Note: the PDK is modified. The flow below ran on ASAP7 with modified .lib files, in which the cells' delays, pin capacitances and power were randomly rescaled. The results are therefore not those of the original ASAP7. The other PDK files (.lef, .gds, wire RC) are unchanged.

[config.mk]
export PLATFORM = asap7
export DESIGN_NAME = inst_loader
export DESIGN_NICKNAME = d
export VERILOG_FILES = /design/src/rtl/inst_loader.sv
export SDC_FILE = /design/constraint.sdc
export NUM_CORES = 1
export LEC_CHECK = 0
export ABC_CLOCK_PERIOD_IN_PS = 1220
export BUFFER_PORTS_ARGS = -buffer_cell BUFx2_ASAP7_75t_R
export CORE_MARGIN = 1
export CORE_UTILIZATION = 45
export CORNER = WC
export CTS_CLUSTER_DIAMETER = 10
export CTS_CLUSTER_SIZE = 30
export DETAILED_ROUTE_END_ITERATION = 8
export GPL_ROUTABILITY_DRIVEN = 0
export PLACE_DENSITY = 0.86
export SLEW_MARGIN = 0
export SYNTH_ARGS = -nofsm -noshare
export SYNTH_HDL_FRONTEND = slang
export SYNTH_SLANG_ARGS = --single-unit
export WC_NLDM_LIB_FILES = /design/modified/asap7sc7p5t_AO_RVT_SS_nldm_211120.lib /design/modified/asap7sc7p5t_INVBUF_RVT_SS_nldm_220122.lib /design/modified/asap7sc7p5t_OA_RVT_SS_nldm_211120.lib /design/modified/asap7sc7p5t_SIMPLE_RVT_SS_nldm_211120.lib /design/modified/asap7sc7p5t_SEQ_RVT_SS_nldm_220123.lib
[constraint.sdc]
# times in ps, capacitances in fF
create_clock -name clk -period 1220 [get_ports clk]
set_input_delay 244 -clock clk [delete_from_list [all_inputs] [get_ports clk]]
set_output_delay 244 -clock clk [all_outputs]
set_load 0.5 [all_outputs]
[src/rtl/inst_loader.sv]
// Boot loader: streams host words into inst_rom, appends a zero terminator, then releases riscv_cpu.
// Optional LOADER_CHECKSUM_EN: the in_last word is a checksum over the program instead of program data.
module inst_loader #(
  parameter int unsigned DEPTH      = 32,
  parameter logic [31:0] START_PC   = 32'h0,
  parameter int unsigned RESET_HOLD = 2
) (
  input  logic        clk,
  input  logic        reset,
  input  logic        in_valid,
  output logic        in_ready,
  input  logic [31:0] in_data,
  input  logic        in_last,
  output logic        rom_write_enable,
  output logic [31:0] rom_addr,
  output logic [31:0] rom_data,
  output logic        cpu_reset,
  output logic        cpu_go,
  output logic [31:0] cpu_start_pc,
  input  logic        cpu_halt,
  output logic        busy,
  output logic        done,
  output logic        error
);

  localparam int unsigned PW = $clog2(DEPTH);
  localparam int unsigned HW = $clog2(RESET_HOLD + 1);

  typedef enum logic [2:0] {
    S_LOAD, S_TERM, S_HOLD, S_RUN, S_DONE, S_ERR
  } state_t;

  state_t        state_q, state_d;
  logic [PW-1:0] ptr_q, ptr_d;
  logic [HW-1:0] hold_q, hold_d;
  logic          we_q, we_d;
  logic [31:0]   addr_q, addr_d;
  logic [31:0]   data_q, data_d;
  logic [31:0]   ptr_addr;
`ifdef LOADER_CHECKSUM_EN
  logic [31:0]   sum_q, sum_d;
`endif

  assign ptr_addr = 32'(ptr_q) << 2;

  always_ff @(posedge clk or posedge reset) begin
    if (reset) begin
      state_q <= S_LOAD;
      ptr_q   <= '0;
      hold_q  <= '0;
      we_q    <= 1'b0;
      addr_q  <= '0;
      data_q  <= '0;
`ifdef LOADER_CHECKSUM_EN
      sum_q   <= '0;
`endif
    end else begin
      state_q <= state_d;
      ptr_q   <= ptr_d;
      hold_q  <= hold_d;
      we_q    <= we_d;
      addr_q  <= addr_d;
      data_q  <= data_d;
`ifdef LOADER_CHECKSUM_EN
      sum_q   <= sum_d;
`endif
    end
  end

  always_comb begin
    state_d = state_q;
    ptr_d   = ptr_q;
    hold_d  = hold_q;
    we_d    = 1'b0;
    addr_d  = addr_q;
    data_d  = data_q;
`ifdef LOADER_CHECKSUM_EN
    sum_d   = sum_q;
`endif
    unique case (state_q)
      S_LOAD: begin
        if (in_valid) begin
`ifdef LOADER_CHECKSUM_EN
          if (in_last) begin
            state_d = (sum_q == in_data) ? S_TERM : S_ERR;
          end else begin
            we_d   = 1'b1;
            addr_d = ptr_addr;
            data_d = in_data;
            ptr_d  = ptr_q + 1'b1;
            sum_d  = sum_q + in_data;
            // The checksum needs no slot, so the last program slot is DEPTH-2 and DEPTH-1 stays free for the terminator.
            if (ptr_q == PW'(DEPTH - 1)) state_d = S_ERR;
          end
`else
          we_d   = 1'b1;
          addr_d = ptr_addr;
          data_d = in_data;
          ptr_d  = ptr_q + 1'b1;
          if (in_last)                      state_d = S_TERM;
          else if (ptr_q == PW'(DEPTH - 2)) state_d = S_ERR;
`endif
        end
      end
      S_TERM: begin
        we_d    = 1'b1;
        addr_d  = ptr_addr;
        data_d  = '0;
        hold_d  = HW'(RESET_HOLD);
        state_d = S_HOLD;
      end
      S_HOLD: begin
        hold_d = hold_q - 1'b1;
        if (hold_d == '0) state_d = S_RUN;
      end
      S_RUN: begin
        if (cpu_halt) state_d = S_DONE;
      end
      default: ;
    endcase
  end

  always_comb begin
    in_ready  = (state_q == S_LOAD);
    cpu_reset = 1'b1;
    cpu_go    = 1'b0;
    busy      = 1'b1;
    done      = 1'b0;
    error     = 1'b0;
    unique case (state_q)
      S_HOLD: cpu_go = 1'b1;
      S_RUN: begin
        cpu_reset = 1'b0;
        cpu_go    = 1'b1;
      end
      S_DONE: begin
        cpu_reset = 1'b0;
        busy      = 1'b0;
        done      = 1'b1;
      end
      S_ERR: begin
        busy  = 1'b0;
        error = 1'b1;
      end
      default: ;
    endcase
  end

  assign rom_write_enable = we_q;
  assign rom_addr         = addr_q;
  assign rom_data         = data_q;
  assign cpu_start_pc     = START_PC;

endmodule

[asap7_excerpts/config.mk]
# From asap7/config.mk (excerpt)
# The design's config.mk overrides what is set with ?=.
export DONT_USE_CELLS          = *x1p*_ASAP7* *xp*_ASAP7*
export DONT_USE_CELLS          += SDF* ICG*
export IO_PLACER_H             ?= M4
export IO_PLACER_V             ?= M5
export MIN_ROUTING_LAYER       ?= M2
export MIN_CLK_ROUTING_LAYER   ?= M4
export MAX_ROUTING_LAYER       ?= M7
[asap7_excerpts/tech.lef]
# From asap7/lef/asap7_tech_1x_201209.lef (excerpt)
LAYER M2
  TYPE ROUTING ;
  DIRECTION HORIZONTAL ;
  WIDTH 0.018 ;
  PITCH 0.045 0.036 ;
END M2
LAYER M3
  TYPE ROUTING ;
  DIRECTION VERTICAL ;
  PITCH 0.036 ;
  WIDTH 0.018 ;
END M3
LAYER M4
  TYPE ROUTING ;
  DIRECTION HORIZONTAL ;
  PITCH 0.048 ;
  WIDTH 0.024 ;
END M4
LAYER M5
  TYPE ROUTING ;
  DIRECTION VERTICAL ;
  PITCH 0.048 ;
  WIDTH 0.024 ;
END M5
LAYER M6
  TYPE ROUTING ;
  DIRECTION HORIZONTAL ;
  PITCH 0.064 ;
  WIDTH 0.032 ;
END M6
LAYER M7
  TYPE ROUTING ;
  DIRECTION VERTICAL ;
  PITCH 0.064 ;
  WIDTH 0.032 ;
  TYPE ROUTING ;
  DIRECTION VERTICAL ;
END M7
# From asap7/lef/asap7sc7p5t_28_R_1x_220121a.lef (excerpt)
SITE asap7sc7p5t
  CLASS CORE ;
  SIZE 0.054 BY 0.270 ;
END asap7sc7p5t
[asap7_excerpts/setRC.tcl]
# From asap7/setRC.tcl (excerpt)
# kohm/um and fF/um, for estimates until the routed wires are extracted.
set_layer_rc -layer M2 -resistance 4.62311E-02 -capacitance 1.84542E-01
set_layer_rc -layer M3 -resistance 3.63251E-02 -capacitance 1.53955E-01
set_layer_rc -layer M4 -resistance 2.03083E-02 -capacitance 1.89434E-01
set_layer_rc -layer M5 -resistance 1.93005E-02 -capacitance 1.71593E-01
set_layer_rc -layer M6 -resistance 1.18619E-02 -capacitance 1.76146E-01
set_layer_rc -layer M7 -resistance 1.25311E-02 -capacitance 1.47030E-01
set_wire_rc -signal -resistance 3.23151E-02 -capacitance 1.73323E-01
set_wire_rc -clock -resistance 5.13971E-02 -capacitance 1.44549E-01
[asap7_excerpts/modified/cells.lib]
/* modified .lib: these are not the original PDK's values */
/* An excerpt, not the whole library; the values are the modified ones that the flow read. It holds,
   for a selection of cell families, the type with the most instances after synthesis of the first
   run. It also covers part of the worst setup path after synthesis of the first run. Delay tables
   are given for some arcs of that path, cut to the rows and columns near its slews and loads. The
   other tables are samples, cut to their first index points. All files have the units and
   conditions of the first. Everything else is left out. */
/* /design/modified/asap7sc7p5t_AO_RVT_SS_nldm_211120.lib (modified) */
library (asap7sc7p5t_AO_RVT_SS_nldm_211120) {
  delay_model : table_lookup;
  capacitive_load_unit (1,ff);
  leakage_power_unit : "1pW";
  time_unit : "1ps";
  voltage_unit : "1V";
  nom_voltage : 0.63;
  lu_table_template (delay_template_7x7_x1) {
    variable_1 : input_net_transition;
    variable_2 : total_output_net_capacitance;
  }
  power_lut_template (power_template_7x7_x1) {
    variable_1 : input_transition_time;
    variable_2 : total_output_net_capacitance;
  }
  cell (AO32x1_ASAP7_75t_R) {
    area : 0.11664;
    leakage_power () {
      value : 2468.1;
    }
    pin (Y) {
      direction : output;
      function : "(A1 * A2 * A3) + (B1 * B2)";
      timing () {
        related_pin : "A1";
        timing_sense : positive_unate;
        timing_type : combinational;
        cell_rise (delay_template_7x7_x1) {
          index_1 ("5, 10");
          index_2 ("0.72, 1.44, 2.88");
          values ( \
            "25.9394, 30.6538, 38.8944", \
            "27.0306, 31.7572, 39.9697" \
          );
        }
      }
      internal_power () {
        related_pin : "B2";
        when : "(!A1 * !A2 * !A3 * B1)";
        rise_power (power_template_7x7_x1) {
          index_1 ("5, 10, 20");
          index_2 ("0.72, 1.44");
          values ( \
            "0.0972022, 0.100201", \
            "0.0955454, 0.0986695", \
            "0.093293, 0.0960808" \
          );
        }
      }
    }
    pin (A1) {
      direction : input;
      capacitance : 0.42962;
      rise_capacitance : 0.426978;
      fall_capacitance : 0.42962;
    }
    pin (A2) {
      direction : input;
      capacitance : 0.352226;
      rise_capacitance : 0.352226;
      fall_capacitance : 0.349758;
    }
    pin (A3) {
      direction : input;
      capacitance : 0.396662;
      rise_capacitance : 0.396662;
      fall_capacitance : 0.393147;
    }
    pin (B1) {
      direction : input;
      capacitance : 0.382161;
      rise_capacitance : 0.382161;
      fall_capacitance : 0.381944;
    }
    pin (B2) {
      direction : input;
      capacitance : 0.343246;
      rise_capacitance : 0.343246;
      fall_capacitance : 0.339392;
    }
  }
}
/* /design/modified/asap7sc7p5t_INVBUF_RVT_SS_nldm_220122.lib (modified) */
library (asap7sc7p5t_INVBUF_RVT_SS_nldm_211120) {
  lu_table_template (delay_template_7x7_x1) {
    variable_1 : input_net_transition;
    variable_2 : total_output_net_capacitance;
  }
  power_lut_template (power_template_7x7_x1) {
    variable_1 : input_transition_time;
    variable_2 : total_output_net_capacitance;
  }
  cell (BUFx2_ASAP7_75t_R) {
    area : 0.0729;
    leakage_power () {
      value : 2319.66;
    }
    pin (Y) {
      direction : output;
      function : "A";
      internal_power () {
        related_pin : "A";
        rise_power (power_template_7x7_x1) {
          index_1 ("5, 10, 20");
          index_2 ("1.44, 2.88, 5.76");
          values ( \
            "0.198554, 0.207598, 0.214675", \
            "0.195809, 0.20455, 0.211703", \
            "0.18977, 0.197177, 0.204728" \
          );
        }
      }
    }
    pin (A) {
      direction : input;
      capacitance : 0.44572;
      rise_capacitance : 0.44572;
      fall_capacitance : 0.44561;
    }
  }
  cell (BUFx3_ASAP7_75t_R) {
    area : 0.08748;
    pin (Y) {
      direction : output;
      function : "A";
      timing () {
        related_pin : "A";
        timing_sense : positive_unate;
        timing_type : combinational;
        cell_fall (delay_template_7x7_x1) {
          index_1 ("40, 80");
          index_2 ("5.76, 11.52, 23.04");
          values ( \
            "59.9023, 72.8979, 97.3636", \
            "74.4179, 87.7037, 112.312" \
          );
        }
      }
    }
    pin (A) {
      direction : input;
      capacitance : 0.517182;
      rise_capacitance : 0.517137;
      fall_capacitance : 0.517182;
    }
  }
  cell (INVx1_ASAP7_75t_R) {
    area : 0.04374;
    leakage_power () {
      value : 1089.02;
    }
    pin (Y) {
      direction : output;
      function : "!A";
      timing () {
        related_pin : "A";
        timing_sense : negative_unate;
        timing_type : combinational;
        cell_rise (delay_template_7x7_x1) {
          index_1 ("5, 10, 20");
          index_2 ("0.72, 1.44, 2.88");
          values ( \
            "12.8175, 18.8641, 30.8035", \
            "15.1001, 21.1884, 33.1415", \
            "19.6209, 25.8372, 37.8171" \
          );
        }
      }
    }
    pin (A) {
      direction : input;
      capacitance : 0.486163;
      rise_capacitance : 0.486163;
      fall_capacitance : 0.485614;
    }
  }
}
/* /design/modified/asap7sc7p5t_OA_RVT_SS_nldm_211120.lib (modified) */
library (asap7sc7p5t_OA_RVT_SS_nldm_211120) {
  lu_table_template (delay_template_7x7_x1) {
    variable_1 : input_net_transition;
    variable_2 : total_output_net_capacitance;
  }
  cell (OA21x2_ASAP7_75t_R) {
    area : 0.10206;
    leakage_power () {
      value : 5340.76;
    }
    pin (Y) {
      direction : output;
      function : "(A1 * B) + (A2 * B)";
      timing () {
        related_pin : "A2";
        timing_sense : positive_unate;
        timing_type : combinational;
        cell_rise (delay_template_7x7_x1) {
          index_1 ("40, 80");
          index_2 ("1.44, 2.88, 5.76");
          values ( \
            "37.4848, 42.7481, 52.0128", \
            "46.4697, 51.8272, 61.2896" \
          );
        }
      }
    }
    pin (A1) {
      direction : input;
      capacitance : 0.595086;
      rise_capacitance : 0.589664;
      fall_capacitance : 0.595086;
    }
    pin (A2) {
      direction : input;
      capacitance : 0.629792;
      rise_capacitance : 0.629792;
      fall_capacitance : 0.628888;
    }
    pin (B) {
      direction : input;
      capacitance : 0.616665;
      rise_capacitance : 0.616665;
      fall_capacitance : 0.609635;
    }
  }
}
/* /design/modified/asap7sc7p5t_SIMPLE_RVT_SS_nldm_211120.lib (modified) */
library (asap7sc7p5t_SIMPLE_RVT_SS_nldm_211120) {
  lu_table_template (delay_template_7x7_x1) {
    variable_1 : input_net_transition;
    variable_2 : total_output_net_capacitance;
  }
  cell (AND3x1_ASAP7_75t_R) {
    area : 0.08748;
    leakage_power () {
      value : 2065.69;
    }
    pin (Y) {
      direction : output;
      function : "(A * B * C)";
      timing () {
        related_pin : "A";
        timing_sense : positive_unate;
        timing_type : combinational;
        cell_rise (delay_template_7x7_x1) {
          index_1 ("5, 10");
          index_2 ("0.72, 1.44, 2.88");
          values ( \
            "35.5993, 42.0753, 53.3103", \
            "36.9431, 43.3809, 54.648" \
          );
        }
      }
    }
    pin (A) {
      direction : input;
      capacitance : 0.515748;
      rise_capacitance : 0.514223;
      fall_capacitance : 0.515748;
    }
    pin (B) {
      direction : input;
      capacitance : 0.480465;
      rise_capacitance : 0.480465;
      fall_capacitance : 0.471865;
    }
    pin (C) {
      direction : input;
      capacitance : 0.479722;
      rise_capacitance : 0.479722;
      fall_capacitance : 0.46946;
    }
  }
  cell (NAND2x1_ASAP7_75t_R) {
    area : 0.08748;
    leakage_power () {
      value : 1193.28;
    }
    pin (Y) {
      direction : output;
      function : "(!A) + (!B)";
      timing () {
        related_pin : "A";
        timing_sense : negative_unate;
        timing_type : combinational;
        cell_rise (delay_template_7x7_x1) {
          index_1 ("20, 40, 80");
          index_2 ("1.44, 2.88");
          values ( \
            "33.9131, 46.6181", \
            "43.9329, 56.8585", \
            "59.4269, 76.0365" \
          );
        }
      }
    }
    pin (A) {
      direction : input;
      capacitance : 1.05438;
      rise_capacitance : 1.05438;
      fall_capacitance : 1.01736;
    }
    pin (B) {
      direction : input;
      capacitance : 1.05387;
      rise_capacitance : 1.05376;
      fall_capacitance : 1.05387;
    }
  }
  cell (NOR2x1_ASAP7_75t_R) {
    area : 0.08748;
    leakage_power () {
      value : 1609.51;
    }
    pin (Y) {
      direction : output;
      function : "(!A * !B)";
      timing () {
        related_pin : "A";
        timing_sense : negative_unate;
        timing_type : combinational;
        cell_rise (delay_template_7x7_x1) {
          index_1 ("5, 10");
          index_2 ("0.72, 1.44, 2.88");
          values ( \
            "12.6897, 16.9213, 25.2921", \
            "14.1749, 18.4379, 26.8431" \
          );
        }
      }
    }
    pin (A) {
      direction : input;
      capacitance : 0.864989;
      rise_capacitance : 0.840045;
      fall_capacitance : 0.864989;
    }
    pin (B) {
      direction : input;
      capacitance : 0.879202;
      rise_capacitance : 0.879202;
      fall_capacitance : 0.877617;
    }
  }
  cell (OR3x1_ASAP7_75t_R) {
    area : 0.08748;
    leakage_power () {
      value : 1562.26;
    }
    pin (Y) {
      direction : output;
      function : "(A) + (B) + (C)";
      timing () {
        related_pin : "A";
        timing_sense : positive_unate;
        timing_type : combinational;
        cell_rise (delay_template_7x7_x1) {
          index_1 ("5, 10, 20");
          index_2 ("0.72, 1.44, 2.88");
          values ( \
            "15.2081, 19.0609, 26.4436", \
            "16.5868, 20.4586, 27.876", \
            "19.3364, 23.1875, 30.5207" \
          );
        }
      }
    }
    pin (A) {
      direction : input;
      capacitance : 0.477786;
      rise_capacitance : 0.477786;
      fall_capacitance : 0.477142;
    }
    pin (B) {
      direction : input;
      capacitance : 0.444486;
      rise_capacitance : 0.438749;
      fall_capacitance : 0.444486;
    }
    pin (C) {
      direction : input;
      capacitance : 0.444939;
      rise_capacitance : 0.437166;
      fall_capacitance : 0.444939;
    }
  }
  cell (TIEHIx1_ASAP7_75t_R) {
    area : 0.04374;
    leakage_power () {
      value : 1.32037;
    }
    pin (H) {
      direction : output;
      function : "1";
    }
  }
  cell (XOR2x2_ASAP7_75t_R) {
    area : 0.16038;
    leakage_power () {
      value : 4970.21;
    }
    pin (Y) {
      direction : output;
      function : "(A * !B) + (!A * B)";
      timing () {
        related_pin : "A";
        timing_sense : positive_unate;
        timing_type : combinational;
        when : "!B";
        cell_rise (delay_template_7x7_x1) {
          index_1 ("5, 10");
          index_2 ("1.44, 2.88, 5.76");
          values ( \
            "28.833, 34.1623, 43.3447", \
            "30.1043, 35.4223, 44.5982" \
          );
        }
      }
    }
    pin (A) {
      direction : input;
      capacitance : 0.703222;
      rise_capacitance : 0.650311;
      fall_capacitance : 0.703222;
    }
    pin (B) {
      direction : input;
      capacitance : 0.747959;
      rise_capacitance : 0.747959;
      fall_capacitance : 0.741316;
    }
  }
}
/* /design/modified/asap7sc7p5t_SEQ_RVT_SS_nldm_220123.lib (modified) */
library (asap7sc7p5t_SEQ_RVT_SS_nldm_220123) {
  lu_table_template (delay_template_7x7) {
    variable_1 : input_net_transition;
    variable_2 : total_output_net_capacitance;
  }
  power_lut_template (passive_power_template_7x1) {
    variable_1 : input_transition_time;
  }
  cell (DFFASRHQNx1_ASAP7_75t_R) {
    area : 0.37908;
    leakage_power () {
      value : 6206.8;
    }
    pin (QN) {
      direction : output;
      function : "IQN";
      timing () {
        related_pin : "CLK";
        timing_sense : non_unate;
        timing_type : rising_edge;
        cell_fall (delay_template_7x7) {
          index_1 ("5, 10");
          index_2 ("2.88, 5.76, 11.52");
          values ( \
            "110.128, 131.911, 166.537", \
            "112.095, 133.863, 168.527" \
          );
        }
      }
    }
    pin (CLK) {
      direction : input;
      capacitance : 0.512099;
      rise_capacitance : 0.512099;
      fall_capacitance : 0.511407;
      internal_power () {
        when : "(!D * !RESETN * !SETN * !QN)";
        rise_power (passive_power_template_7x1) {
          index_1 ("5, 10, 20");
          values ( \
            "0.396941, 0.394002, 0.389345" \
          );
        }
      }
    }
    pin (D) {
      direction : input;
      capacitance : 0.622817;
      rise_capacitance : 0.622817;
      fall_capacitance : 0.615598;
    }
    pin (RESETN) {
      direction : input;
      capacitance : 0.830749;
      rise_capacitance : 0.830749;
      fall_capacitance : 0.827258;
    }
    pin (SETN) {
      direction : input;
      capacitance : 1.21116;
      rise_capacitance : 1.21116;
      fall_capacitance : 1.21056;
    }
    ff (IQN,IQNN) {
      clear : "!SETN";
      clocked_on : "CLK";
      next_state : "!D";
      preset : "!RESETN";
    }
  }
}
# results with the modified .lib
# [Yosys cells after proc, flatten, opt, wreduce, memory -nomap -nowiden]
# Cells that the tools add are included.
[op_classes] eq_ne=10 addsub=2 n_reduce_logical=11 n_mux=18
[op_table] operator="case mux 32 bit (2 select lines)" count=2
[op_table] operator="two-way mux 32 bit" count=2
[op_table] operator="two-way mux 3 bit" count=5
[op_table] operator="case mux 3 bit (4 select lines)" count=1
[op_table] operator="equality test 3 x 2 -> 1 bit, second input constant" count=2
[op_table] operator="equality test 3 bit, second input constant" count=2
[op_table] operator="two-way mux 1 bit" count=6
[op_table] operator="!= test 2 bit, second input constant" count=3
[op_table] operator="OR reduction 2 bit" count=3
[op_table] operator="adder 5 x 1 -> 5 bit, second input constant" count=1
[op_table] operator="equality test 5 bit, second input constant" count=1
[op_table] operator="AND reduction 5 bit" count=1
[op_table] operator="case mux 2 bit (2 select lines)" count=1
[op_table] operator="AND reduction 2 bit" count=2
[op_table] operator="nonzero test 2 bit" count=2
[op_table] operator="nonzero test 4 bit" count=1
[op_table] operator="equality test 3 x 1 -> 1 bit, second input constant" count=1
[op_table] operator="logical NOT 3 bit" count=1
[op_table] operator="!= test 3 x 1 -> 1 bit, second input constant" count=1
[op_table] operator="logical NOT 2 bit" count=1
[op_table] operator="case mux 1 bit (2 select lines)" count=1
[op_table] operator="subtractor 2 x 1 -> 2 bit, second input constant" count=1
[word_totals] out_inout_bits=103 regBits=75 inputBits=37 wordCells=47

# [Logic depth before layout (Yosys ltp)]
# Gate-level depths: netlist of the first run.
[logic_depth] word_depth=5 ltp_mapped=6 mapped_depth_nobuf=5

# [Least setup slack after synthesis of the first run]
# No wires, ideal clock.
[synth_timing] kind="reg-to-output" startpoint="register state_q[1]" endpoint="output port cpu_reset" stages_incl_launch_ff=4 arrival_ps=292.2 n_path_buf=1 required_time_ps=976.0 path_slack_ps=683.8 cell_sequence="DFFASRHQNx1 BUFx3 NAND2x1 OA21x2"
[synth_between] elab_chain_len=3 word_cells_on_any_way=4 classes_between="2 x eq/ne; 1 x mux; 1 x reduce/logical"
[synth_lines] item="start, declared" line="33" source="state_t state_q, state_d;"
[synth_lines] item="start signal, assigned" line="58" source="state_q <= state_d;"
[synth_lines] item="equality test 3 x 2 -> 1 bit / equality test 3 bit (equally long branches)" line="130" source="unique case (state_q)"
[synth_lines] item="OR reduction 2 bit (no source line) (*)"
[synth_lines] item="two-way mux 1 bit (*)" line="130"
[synth_lines] item="end, declared" line="17" source="output logic cpu_reset,"
# Mark *: on every way between the ends. The rest lies on a longest branch, timed or not.

# [Worst setup path in the final report of the first run]
[layout_timing] startpoint="register state_q[1]" endpoint="output port in_ready"
[layout_between] elab_chain_len=1
[layout_lines] item="logical NOT 3 bit" line="124" source="in_ready = (state_q == S_LOAD);"
[layout_lines] item="end, declared" line="11" source="output logic in_ready,"
# No other way between the ends.

# [Use of the excerpt's cells after synthesis of the first run]
[synth_cells_by_type] cell_type="BUFx2" count=67 total_area_um2=4.884
[synth_cells_by_type] cell_type="DFFASRHQNx1" count=48 total_area_um2=18.196
[synth_cells_by_type] cell_type="INVx1" count=48 total_area_um2=2.100
[synth_cells_by_type] cell_type="AO32x1" count=32 total_area_um2=3.732
[synth_cells_by_type] cell_type="BUFx3" count=16 total_area_um2=1.400
[synth_cells_by_type] cell_type="OA21x2" count=9 total_area_um2=0.919
[synth_cells_by_type] cell_type="NAND2x1" count=7 total_area_um2=0.612
[synth_cells_by_type] cell_type="XOR2x2" count=3 total_area_um2=0.481
[synth_cells_by_type] cell_type="AND3x1" count=3 total_area_um2=0.262
[synth_cells_by_type] cell_type="OR3x1" count=3 total_area_um2=0.262
[synth_cells_by_type] cell_type="NOR2x1" count=2 total_area_um2=0.175
[synth_cells_by_type] cell_type="TIEHIx1" count=1 total_area_um2=0.044
[synth_cells_by_type] cell_type="other types (19)" count=48 total_area_um2=6.196
[synth_cells_by_type] cell_type="all cells" count=287 total_area_um2=39.264

# [Cell delays on the worst setup path before layout of the first run]
# No wires, ideal clock.
[synth_launch] kind="reg-to-output" launch_clk_at_ps=0.0
[synth_path_arcs] cell_type="DFFASRHQNx1" pins="CLK -> QN" edge_in_out="rise -> fall" input_transition_ps=0.0 load_cap_fF=4.01 arc_delay_ps=116.7
[synth_path_arcs] cell_type="BUFx3" pins="A -> Y" edge_in_out="fall -> fall" input_transition_ps=74.9 load_cap_fF=7.84 arc_delay_ps=77.4
[synth_path_arcs] cell_type="NAND2x1" pins="A -> Y" edge_in_out="fall -> rise" input_transition_ps=45.3 load_cap_fF=2.62 arc_delay_ps=57.0
[synth_path_arcs] cell_type="OA21x2" pins="A2 -> Y" edge_in_out="rise -> rise" input_transition_ps=71.6 load_cap_fF=0.50 arc_delay_ps=41.1
[synth_capture] arrival_ps=292.2 required_time_ps=976.0 path_slack_ps=683.8

# results with the modified .lib
==> run metrics, run 1 <==
status finished, final reports clean; largest family of logic cells by synthesized area buffers and inverters; sequential fraction of the synthesis area 46.3%; Congestion Overflow GR 0; CTS tree built; commonest non-fill, non-tap cells in the layout BUFx2 (85), TIELOx1 (59), DFFASRHQNx1 (48), TIEHIx1 (48), INVx1 (47); Root Buffer BUFx2; Switching Power 0.0149 mW; drt wl/cell 1.60 um; IO Pins 140; Routed Antenna Nets 0; DR vias 2,524; Netlist cell types 31; DRC Markers 0; Max Root-Sink Buffers 2; Hold WS 97.4 ps; row count 34; TNS Setup 0 ps; largest net degree at the start of global routing 35; NumNets Final 412; Post-Route WL 706 um; CP startpoint kind flop; vias in the first global route 2,505; Syn. warnings 1; area of the core 85.3 sq um; worst-skew pair later-pin latency 112 ps; Arrival @ worst endpoint 548 ps; Netlist Area Pre-Place 39.3 sq um; Seq pwr share 57.5%; PD cells 1720 mW/mm^2; most common cell after layout, fill and taps aside BUFx2; nature of the critical path endpoint output pin; combinational power share 7.3%; vias per cell 5.71; clk sinks 48; RR Endpoint rom_addr[6]; worst setup path startpoint state_q[1]; area taken by flip-flops and latches 18.2 sq um; fill cell count 457; clock-pin slew on the worst setup and hold paths 90 ps; RSZ-0062 raised after global routing false; Simple-Gate Fraction of Synth Area 5.50%; crit path to in_ready; Period minus WS final 792 ps; R2R setup slack 672 ps; worst slew pin tran 218 ps; Die Y 11.3 um; Cells after Synth 287; H-tree depth 2; Total GRT Usage 6.61%; Adder-Cell Fraction of Synth Area 0%; CTS buffer count 5; Worst R2R Start state_q[1]; IO buf count 80; critical path type flop to output pin; Yosys top cell by area DFFASRHQNx1; top-area cell type share of the netlist area 46.3%; Setup violations, final 0; Peak VDD IR 0.000702 V; final-report max-slew violation count 0; Pint 0.0582 mW; Leakage 632 nW; Fin Clk Skew 13.6 ps; postcts setup bufs 0; Die Wd 11.3 um; Clk pwr share 35.2%; die area 129 sq um; M3 Wirelength 310 um; Hold Violations, Final 0; mean area per synthesized cell 0.137 sq um; Hold Buf Count CTS 0; Final period util 64.9%; xor and xnor area share after synthesis 2.08%; Starting Density 46.0%; Slew headroom 31.9%; Req. time, crit path 976 ps; DR WL M4 116 um; Compound-Gate Fraction of Synth Area 15.6%; largest cells by area after synthesis DFFASRHQNx1 (46%), BUFx2 (12%), AO32x1 (9.5%), BUFx6f (7.8%), INVx1 (5.3%); share of cells above drive strength 1 29.4%; DP Wirelength 554 um; Reg2Reg Depth 5; n_diodes 0; Highest Clock Rate 1260 MHz; Max Cap Viol 0; worst-path fanout max 34; switch share 20.1%; post_cts resized 0; DR pass1 iterations 4; first-pass GRT wire length 1.09 mm; Hold WC Path Type flop to flop; multi-input combinational cell area 9.10 sq um; drt first-iter violations 31; FF+latch count, synth 48; WL M2 202 um; area added between synthesis and finish 9.39%
worst min-delay path by stage:
stage | from | to | cells after the start
6_report | rom_data[10] | rom_data[10] | 2
5_1_grt | rom_data[31] | rom_data[31] | 2
4_1_cts | rom_data[31] | rom_data[31] | 2
3_5_place_dp | rom_data[31] | rom_data[31] | 2
3_3_place_gp | rom_data[9] | rom_data[9] | 2
2_1_floorplan | hold_q[1] | hold_q[1] | 2
registers in the layout, indices dropped and copies added (netlist names):
register          count
rom_data             32
rom_addr              5
ptr_q                 5
state_q               3
hold_q                2
rom_write_enable      1
power groups by stage:
stage | clock, mW | combinational, mW | sequential [mW]
detailed placement | 0 | 0.00518 | 0.0438
CTS | 0.0264 | 0.00519 | 0.0424
global placement | 0 | 0.00516 | 0.0438
finish | 0.0259 | 0.00537 | 0.0424
floorplan | 0 | 0.00643 | 0.0439
global route | 0.0274 | 0.00583 | 0.0425
final cells by class:
| cell class | count | share of cell area [%] |
|---|---|---|
| timing repair buffer | 82 | 14.0 |
| inverter | 49 | 5.09 |
| clock buffer | 6 | 1.87 |
| multi-input combinational | 82 | 21.2 |
| sequential | 48 | 42.4 |
| tap | 68 | 4.62 |
| tie | 107 | 10.9 |
cells in the mapped netlist, drive strengths merged:
| library cell | instances |
|---|---|
| OA211 | 3 |
| OR5 | 1 |
| INV | 49 |
| AND2 | 2 |
| OAI22 | 1 |
| OR4 | 2 |
| XOR2 | 3 |
| BUF | 106 |
| XNOR2 | 2 |
| OAI21 | 3 |
| AO221 | 1 |
| OA21 | 9 |
| AO21 | 4 |
| OR3 | 3 |
| AND3 | 3 |
| AOI21 | 1 |
| TIEHI | 1 |
| TIELO | 1 |
| AND4 | 2 |
| NOR2 | 2 |
| DFFASRHQN | 48 |
| NAND2 | 8 |
| AO32 | 32 |
routing by layer:
layer	vias up	part of all wire [%]	global-route usage (%)
M7	-	0	0
M6	0	0	0
M5	0	11	3.76
M4	88	16	3.92
M3	246	44	12.0
M2	1279	29	13.3
M1	911	-	-
stage by stage:
| stage | util [%] | instance area (sq um) | setup slack (ps) | power, mW | cells |
|---|---|---|---|---|---|
| 6_report | 50.4 | 43.0 | 428 | 0.0737 | 442 |
| 5_1_grt | 50.4 | 43.0 | 395 | 0.0757 | 442 |
| 4_1_cts | 50.4 | 43.0 | 425 | 0.0740 | 442 |
| 3_5_place_dp | 49.4 | 42.2 | 556 | 0.0490 | 436 |
| 3_3_place_gp | 49.4 | 42.2 | 568 | 0.0490 | 436 |
| 2_1_floorplan | - | 43.9 | 640 | 0.0504 | 392 |
worst max-delay path: stages (launching register included):
cell and delay, ps:
DFFASRHQNx1 202, AND3x1 76, BUFx3 87, BUFx2 69
cells by family (layout without fill, tap and decap cells):
family / after synthesis / in the layout
flip-flops: 48 / 48
AND/OR/NAND/NOR: 23 / 23
XOR/XNOR: 5 / 5
AO/OA/AOI/OAI: 54 / 54
buffers and inverters: 155 / 137
other: 2 / 107
No activity file was read; power rests on OpenSTA's default activity.
==> run 2: changes to the inputs <==
--- a/config.mk
+++ b/config.mk
@@ -5,7 +5,7 @@
 export SDC_FILE = /design/constraint.sdc
 export NUM_CORES = 1
 export LEC_CHECK = 0
-export ABC_CLOCK_PERIOD_IN_PS = 1220
+export ABC_CLOCK_PERIOD_IN_PS = 790
 export BUFFER_PORTS_ARGS = -buffer_cell BUFx2_ASAP7_75t_R
 export CORE_MARGIN = 1
 export CORE_UTILIZATION = 45
==> constraint.sdc (replaced) <==
# times in ps, capacitances in fF
create_clock -name clk -period 790 [get_ports clk]
set_input_delay 158 -clock clk [delete_from_list [all_inputs] [get_ports clk]]
set_output_delay 158 -clock clk [all_outputs]
set_load 0.5 [all_outputs]
# results with the modified .lib
==> run 2 against run 1 <==
Compared with the run above:
- final cell count is the same
- clock skew shrank 0.65 ps
- sequential power grew 54%
- sequential share of layout area is the same
- critical path depth shrank 1
- register-to-register slack lost 460 ps
- hold slack lost 37 ps
- largest cell class unchanged
- utilization is the same
- total power grew 53%
- die area is the same
- wire length shrank 1.8%
- largest power group unchanged
- sequential cell count is the same
==> run metrics, run 2 (synthesis gave the netlist of run 1 again) <==
area added between synthesis and finish 9.39%; post_cts resized 0; commonest non-fill, non-tap cells in the layout BUFx2 (85), TIELOx1 (59), DFFASRHQNx1 (48), TIEHIx1 (48), INVx1 (47); Max Cap Viol 0; Arrival @ worst endpoint 520 ps; DRC Markers 0; first-pass GRT wire length 1.07 mm; WL M2 214 um; Pint 0.0899 mW; final-report max-slew violation count 0; HP Start in_data[14]; worst slew pin tran 219 ps; Hold Buf Count CTS 0; Max Root-Sink Buffers 2; Reg2Reg Depth 5; CP startpoint kind flop; H-tree depth 2; nature of the critical path endpoint output pin; clk sinks 48; Root Buffer BUFx2; M3 Wirelength 304 um; Clk pwr share 35.0%; die area 129 sq um; postcts setup bufs 0; Min-Delay Path Depth 2; Die Wd 11.3 um; DR WL M4 101 um; routing usage on M2 12.8%; Post-Route WL 693 um; hold endpoint rom_data[14]; vias per cell 5.66; Die Y 11.3 um; IO buf count 80; Period minus WS final 678 ps; vias in the first global route 2,437; Switching Power 0.0224 mW; M3 Track Usage GR 11.9%; switch share 19.9%; critical path type flop to output pin; CTS tree built; Highest Clock Rate 1480 MHz; row count 34; Congestion Overflow GR 0; most common cell after layout, fill and taps aside BUFx2; largest net degree at the start of global routing 35; Starting Density 46.0%; area of the core 85.3 sq um; IO Pins 140; Seq pwr share 57.9%; clock-pin slew on the worst setup and hold paths 88 ps; Largest register FFs 32; status finished, final reports clean; R2R setup slack 208 ps; drt first-iter violations 90; Hold Violations, Final 0; RSZ-0062 raised after global routing false; Post-Layout Inst Area 43.0 sq um; Final period util 85.8%; Routed Antenna Nets 0; DR pass1 iterations 3; Leakage 632 nW; Worst R2R Start state_q[1]; n_diodes 0; share of cells above drive strength 1 29.4%; DR vias 2,500; worst-path fanout max 15; Total GRT Usage 6.43%; Placement Cell Area 42.2 sq um; Setup violations, final 0; total power 0.113 mW; PD cells 2630 mW/mm^2; Peak VDD IR 0.00101 V; TNS Setup 0 ps; drt wl/cell 1.57 um; NumNets Final 412; CTS buffer count 5; Top Usage Layer GRT M2; worst setup path startpoint state_q[1]; Slew headroom 31.6%; Hold WC Path Type input port to flop; DP Wirelength 556 um; worst-skew pair later-pin latency 110 ps; Fin Clk Skew 12.9 ps; combinational power share 7.1%; RR Endpoint state_q[0]; global routing usage on M4 3.73%; Req. time, crit path 632 ps
## run 2: routing by layer
layer	vias to the layer above	part of all wire, %
M7	-	0
M6	0	0
M5	0	11
M4	85	15
M3	222	44
M2	1283	31
M1	910	-
## run 2: area by class of cell
type,instances,area (sq um)
Clock buffer,6,0.802
Fill cell,465,42.3
Tie cell,107,4.68
Multi-Input combinational cell,82,9.10
Tap cell,68,1.98
Inverter,49,2.19
Timing Repair Buffer,82,6.01
Sequential cell,48,18.2
## run 2: power by group through the flow
stage | sequential [mW] | clock (mW) | combinational, mW
after global routing | 0.0655 | 0.0419 | 0.00868
after detailed placement | 0.0676 | 0 | 0.00773
after global placement | 0.0676 | 0 | 0.00772
final | 0.0654 | 0.0396 | 0.00801
after CTS | 0.0654 | 0.0403 | 0.00775
after floorplan | 0.0677 | 0 | 0.00953
## run 2: critical path, cell delays in order, from the launching register on
cell	delay, ps
DFFASRHQNx1	202
AND3x1	133
BUFx2	71
## run 2: worst max-delay path by stage
stage,endpoint,slack (ps),cells past startpoint
after floorplan,hold_q[0],296,1
final,in_ready,112,2
after CTS,in_ready,107,2
after global placement,rom_addr[2],227,6
after global routing,in_ready,82,2
after detailed placement,rom_addr[5],217,6
## run 2: stage by stage
| step | cells | util [%] | setup slack (ps) | hold WS (ps) |
|---|---|---|---|---|
| floorplan | 392 | - | 296 | 109 |
| global placement | 436 | 49.4 | 227 | 100 |
| detailed placement | 436 | 49.4 | 217 | 101 |
| CTS | 442 | 50.4 | 107 | 56.5 |
| global route | 442 | 50.4 | 81.9 | 48.2 |
| finish | 442 | 50.4 | 112 | 60.5 |
==> run 3: changes to the inputs <==
--- a/config.mk
+++ b/config.mk
@@ -8,13 +8,13 @@
 export ABC_CLOCK_PERIOD_IN_PS = 790
 export BUFFER_PORTS_ARGS = -buffer_cell BUFx2_ASAP7_75t_R
 export CORE_MARGIN = 1
-export CORE_UTILIZATION = 45
+export CORE_UTILIZATION = 49
 export CORNER = WC
 export CTS_CLUSTER_DIAMETER = 10
 export CTS_CLUSTER_SIZE = 30
 export DETAILED_ROUTE_END_ITERATION = 8
 export GPL_ROUTABILITY_DRIVEN = 0
-export PLACE_DENSITY = 0.86
+export PLACE_DENSITY = 0.91
 export SLEW_MARGIN = 0
 export SYNTH_ARGS = -nofsm -noshare
 export SYNTH_HDL_FRONTEND = slang
# results with the modified .lib
==> run 3 against run 2 <==
Compared with the run above:
- maximum frequency is 3.8% lower
- sequential share of layout area is 0.36 points higher
- utilization is 4.9 points higher
- sequential cell count stayed put
- critical path depth stayed put
- global-route usage is 0.58 points higher
- wire length is 3.0% higher
- setup slack worse by 27 ps
- clock power is 27% lower
- via count is 0.64% higher
- final cell count is 0.68% lower
- sequential power hardly changed
- critical endpoint unchanged
==> run metrics, run 3 (synthesis gave the netlist of run 1 again) <==
Slew headroom 33.1%; status finished, final reports clean; area added between synthesis and finish 8.47%; DR WL M4 109 um; Fin Clk Skew 11.5 ps; postcts setup bufs 0; Post-Layout Inst Area 42.6 sq um; DRC Markers 0; Placement Cell Area 42.0 sq um; vias in the first global route 2,421; IO buf count 80; Die Y 11.0 um; final-report max-slew violation count 0; Hold WC Path Type input port to flop; largest net degree at the start of global routing 35; worst-skew pair later-pin latency 109 ps; share of cells above drive strength 1 29.6%; die area 120 sq um; Post-Route WL 714 um; DR vias 2,516; Final WS setup 85.8 ps; CTS buffer count 5; DR pass1 iterations 4; nature of the critical path endpoint output pin; Starting Density 51.0%; row count 32; worst-path fanout max 18; Max Cap Viol 0; TNS Setup 0 ps; RSZ-0062 raised after global routing false; clk sinks 48; area of the core 77.0 sq um; Hold Buf Count CTS 0; drt first-iter violations 36; Congestion Overflow GR 0; Post-Place Worst Slack 208 ps; Max Root-Sink Buffers 2; WL M2 226 um; Total GRT Usage 7.00%; drt wl/cell 1.63 um; CTS tree built; NumNets Final 412; Highest Clock Rate 1420 MHz; H-tree depth 2; critical path type flop to output pin; Die Wd 11.0 um; post_cts resized 0; most common cell after layout, fill and taps aside BUFx2; commonest non-fill, non-tap cells in the layout BUFx2 (85), TIELOx1 (59), DFFASRHQNx1 (48), TIEHIx1 (48), INVx1 (47); placed cell count 432; worst slew pin tran 214 ps; Req. time, crit path 632 ps; DP Wirelength 565 um; Final period util 89.1%; Largest register FFs 32; Setup violations, final 0; Leakage 625 nW; Root Buffer BUFx2; first-pass GRT wire length 1.11 mm; Peak VDD IR 0.000701 V; Hold Violations, Final 0; Period minus WS final 704 ps; vias per cell 5.73; CP startpoint kind flop; n_diodes 0; M3 Wirelength 326 um; Non-Filler Instances 439; Routed Antenna Nets 0; clock-pin slew on the worst setup and hold paths 89 ps; PD cells 2410 mW/mm^2; IO Pins 140; Arrival @ worst endpoint 546 ps
run 3: layer usage:
| layer | vias to the layer above | track usage [%] | part of all wire (%) |
|---|---|---|---|
| M1 | 911 | - | - |
| M2 | 1274 | 14.6 | 32 |
| M3 | 254 | 13.2 | 46 |
| M4 | 77 | 3.95 | 15 |
| M5 | 0 | 2.90 | 7.1 |
| M6 | 0 | 0 | 0 |
| M7 | - | 0 | 0 |
run 3: path summary, 6_finish.rpt:
check	startpoint	to	slack, ps	cells after the start
worst max-delay path	state_q[1]	in_ready	86	2
worst min-delay path	in_data[11]	rom_data[11]	61	2
worst max register to register	state_q[1]	rom_addr[6]	231	5
worst min register to register	rom_data[11]	rom_data[11]	97	2
max in group asynchronous	reset	rom_data[1]	519	3
min in group asynchronous	reset	rom_data[11]	74	2
run 3: power breakdown:
| part | leakage (nW) | switching, mW | internal [mW] | total (mW) |
|---|---|---|---|---|
| sequential | 159 | 0 | 0.0652 | 0.0654 |
| combinational | 455 | 0.00478 | 0.00282 | 0.00805 |
| clock | 10.0 | 0.0179 | 0.0112 | 0.0291 |
run 3: metrics by stage:
stage	power, mW	hold WS (ps)	utilization (%)
4_1_cts	0.103	58.9	55.3
2_1_floorplan	0.0773	109	-
3_3_place_gp	0.0753	101	54.6
3_5_place_dp	0.0753	101	54.6
6_report	0.103	61.4	55.3
5_1_grt	0.106	50.8	55.3
run 3: critical path, stage by stage (launching register included):
cell and delay (ps):
DFFASRHQNx1 201, AND3x1 155, BUFx2 80
run 3: layout make-up:
cell class	count	area [sq um]
Fill cell	401	34.4
Sequential cell	48	18.2
Multi-Input combinational cell	82	9.10
Timing Repair Buffer	82	6.01
Tie cell	107	4.68
Inverter	49	2.19
Tap cell	64	1.87
Clock buffer	6	0.481
Clock inverter	1	0.0729
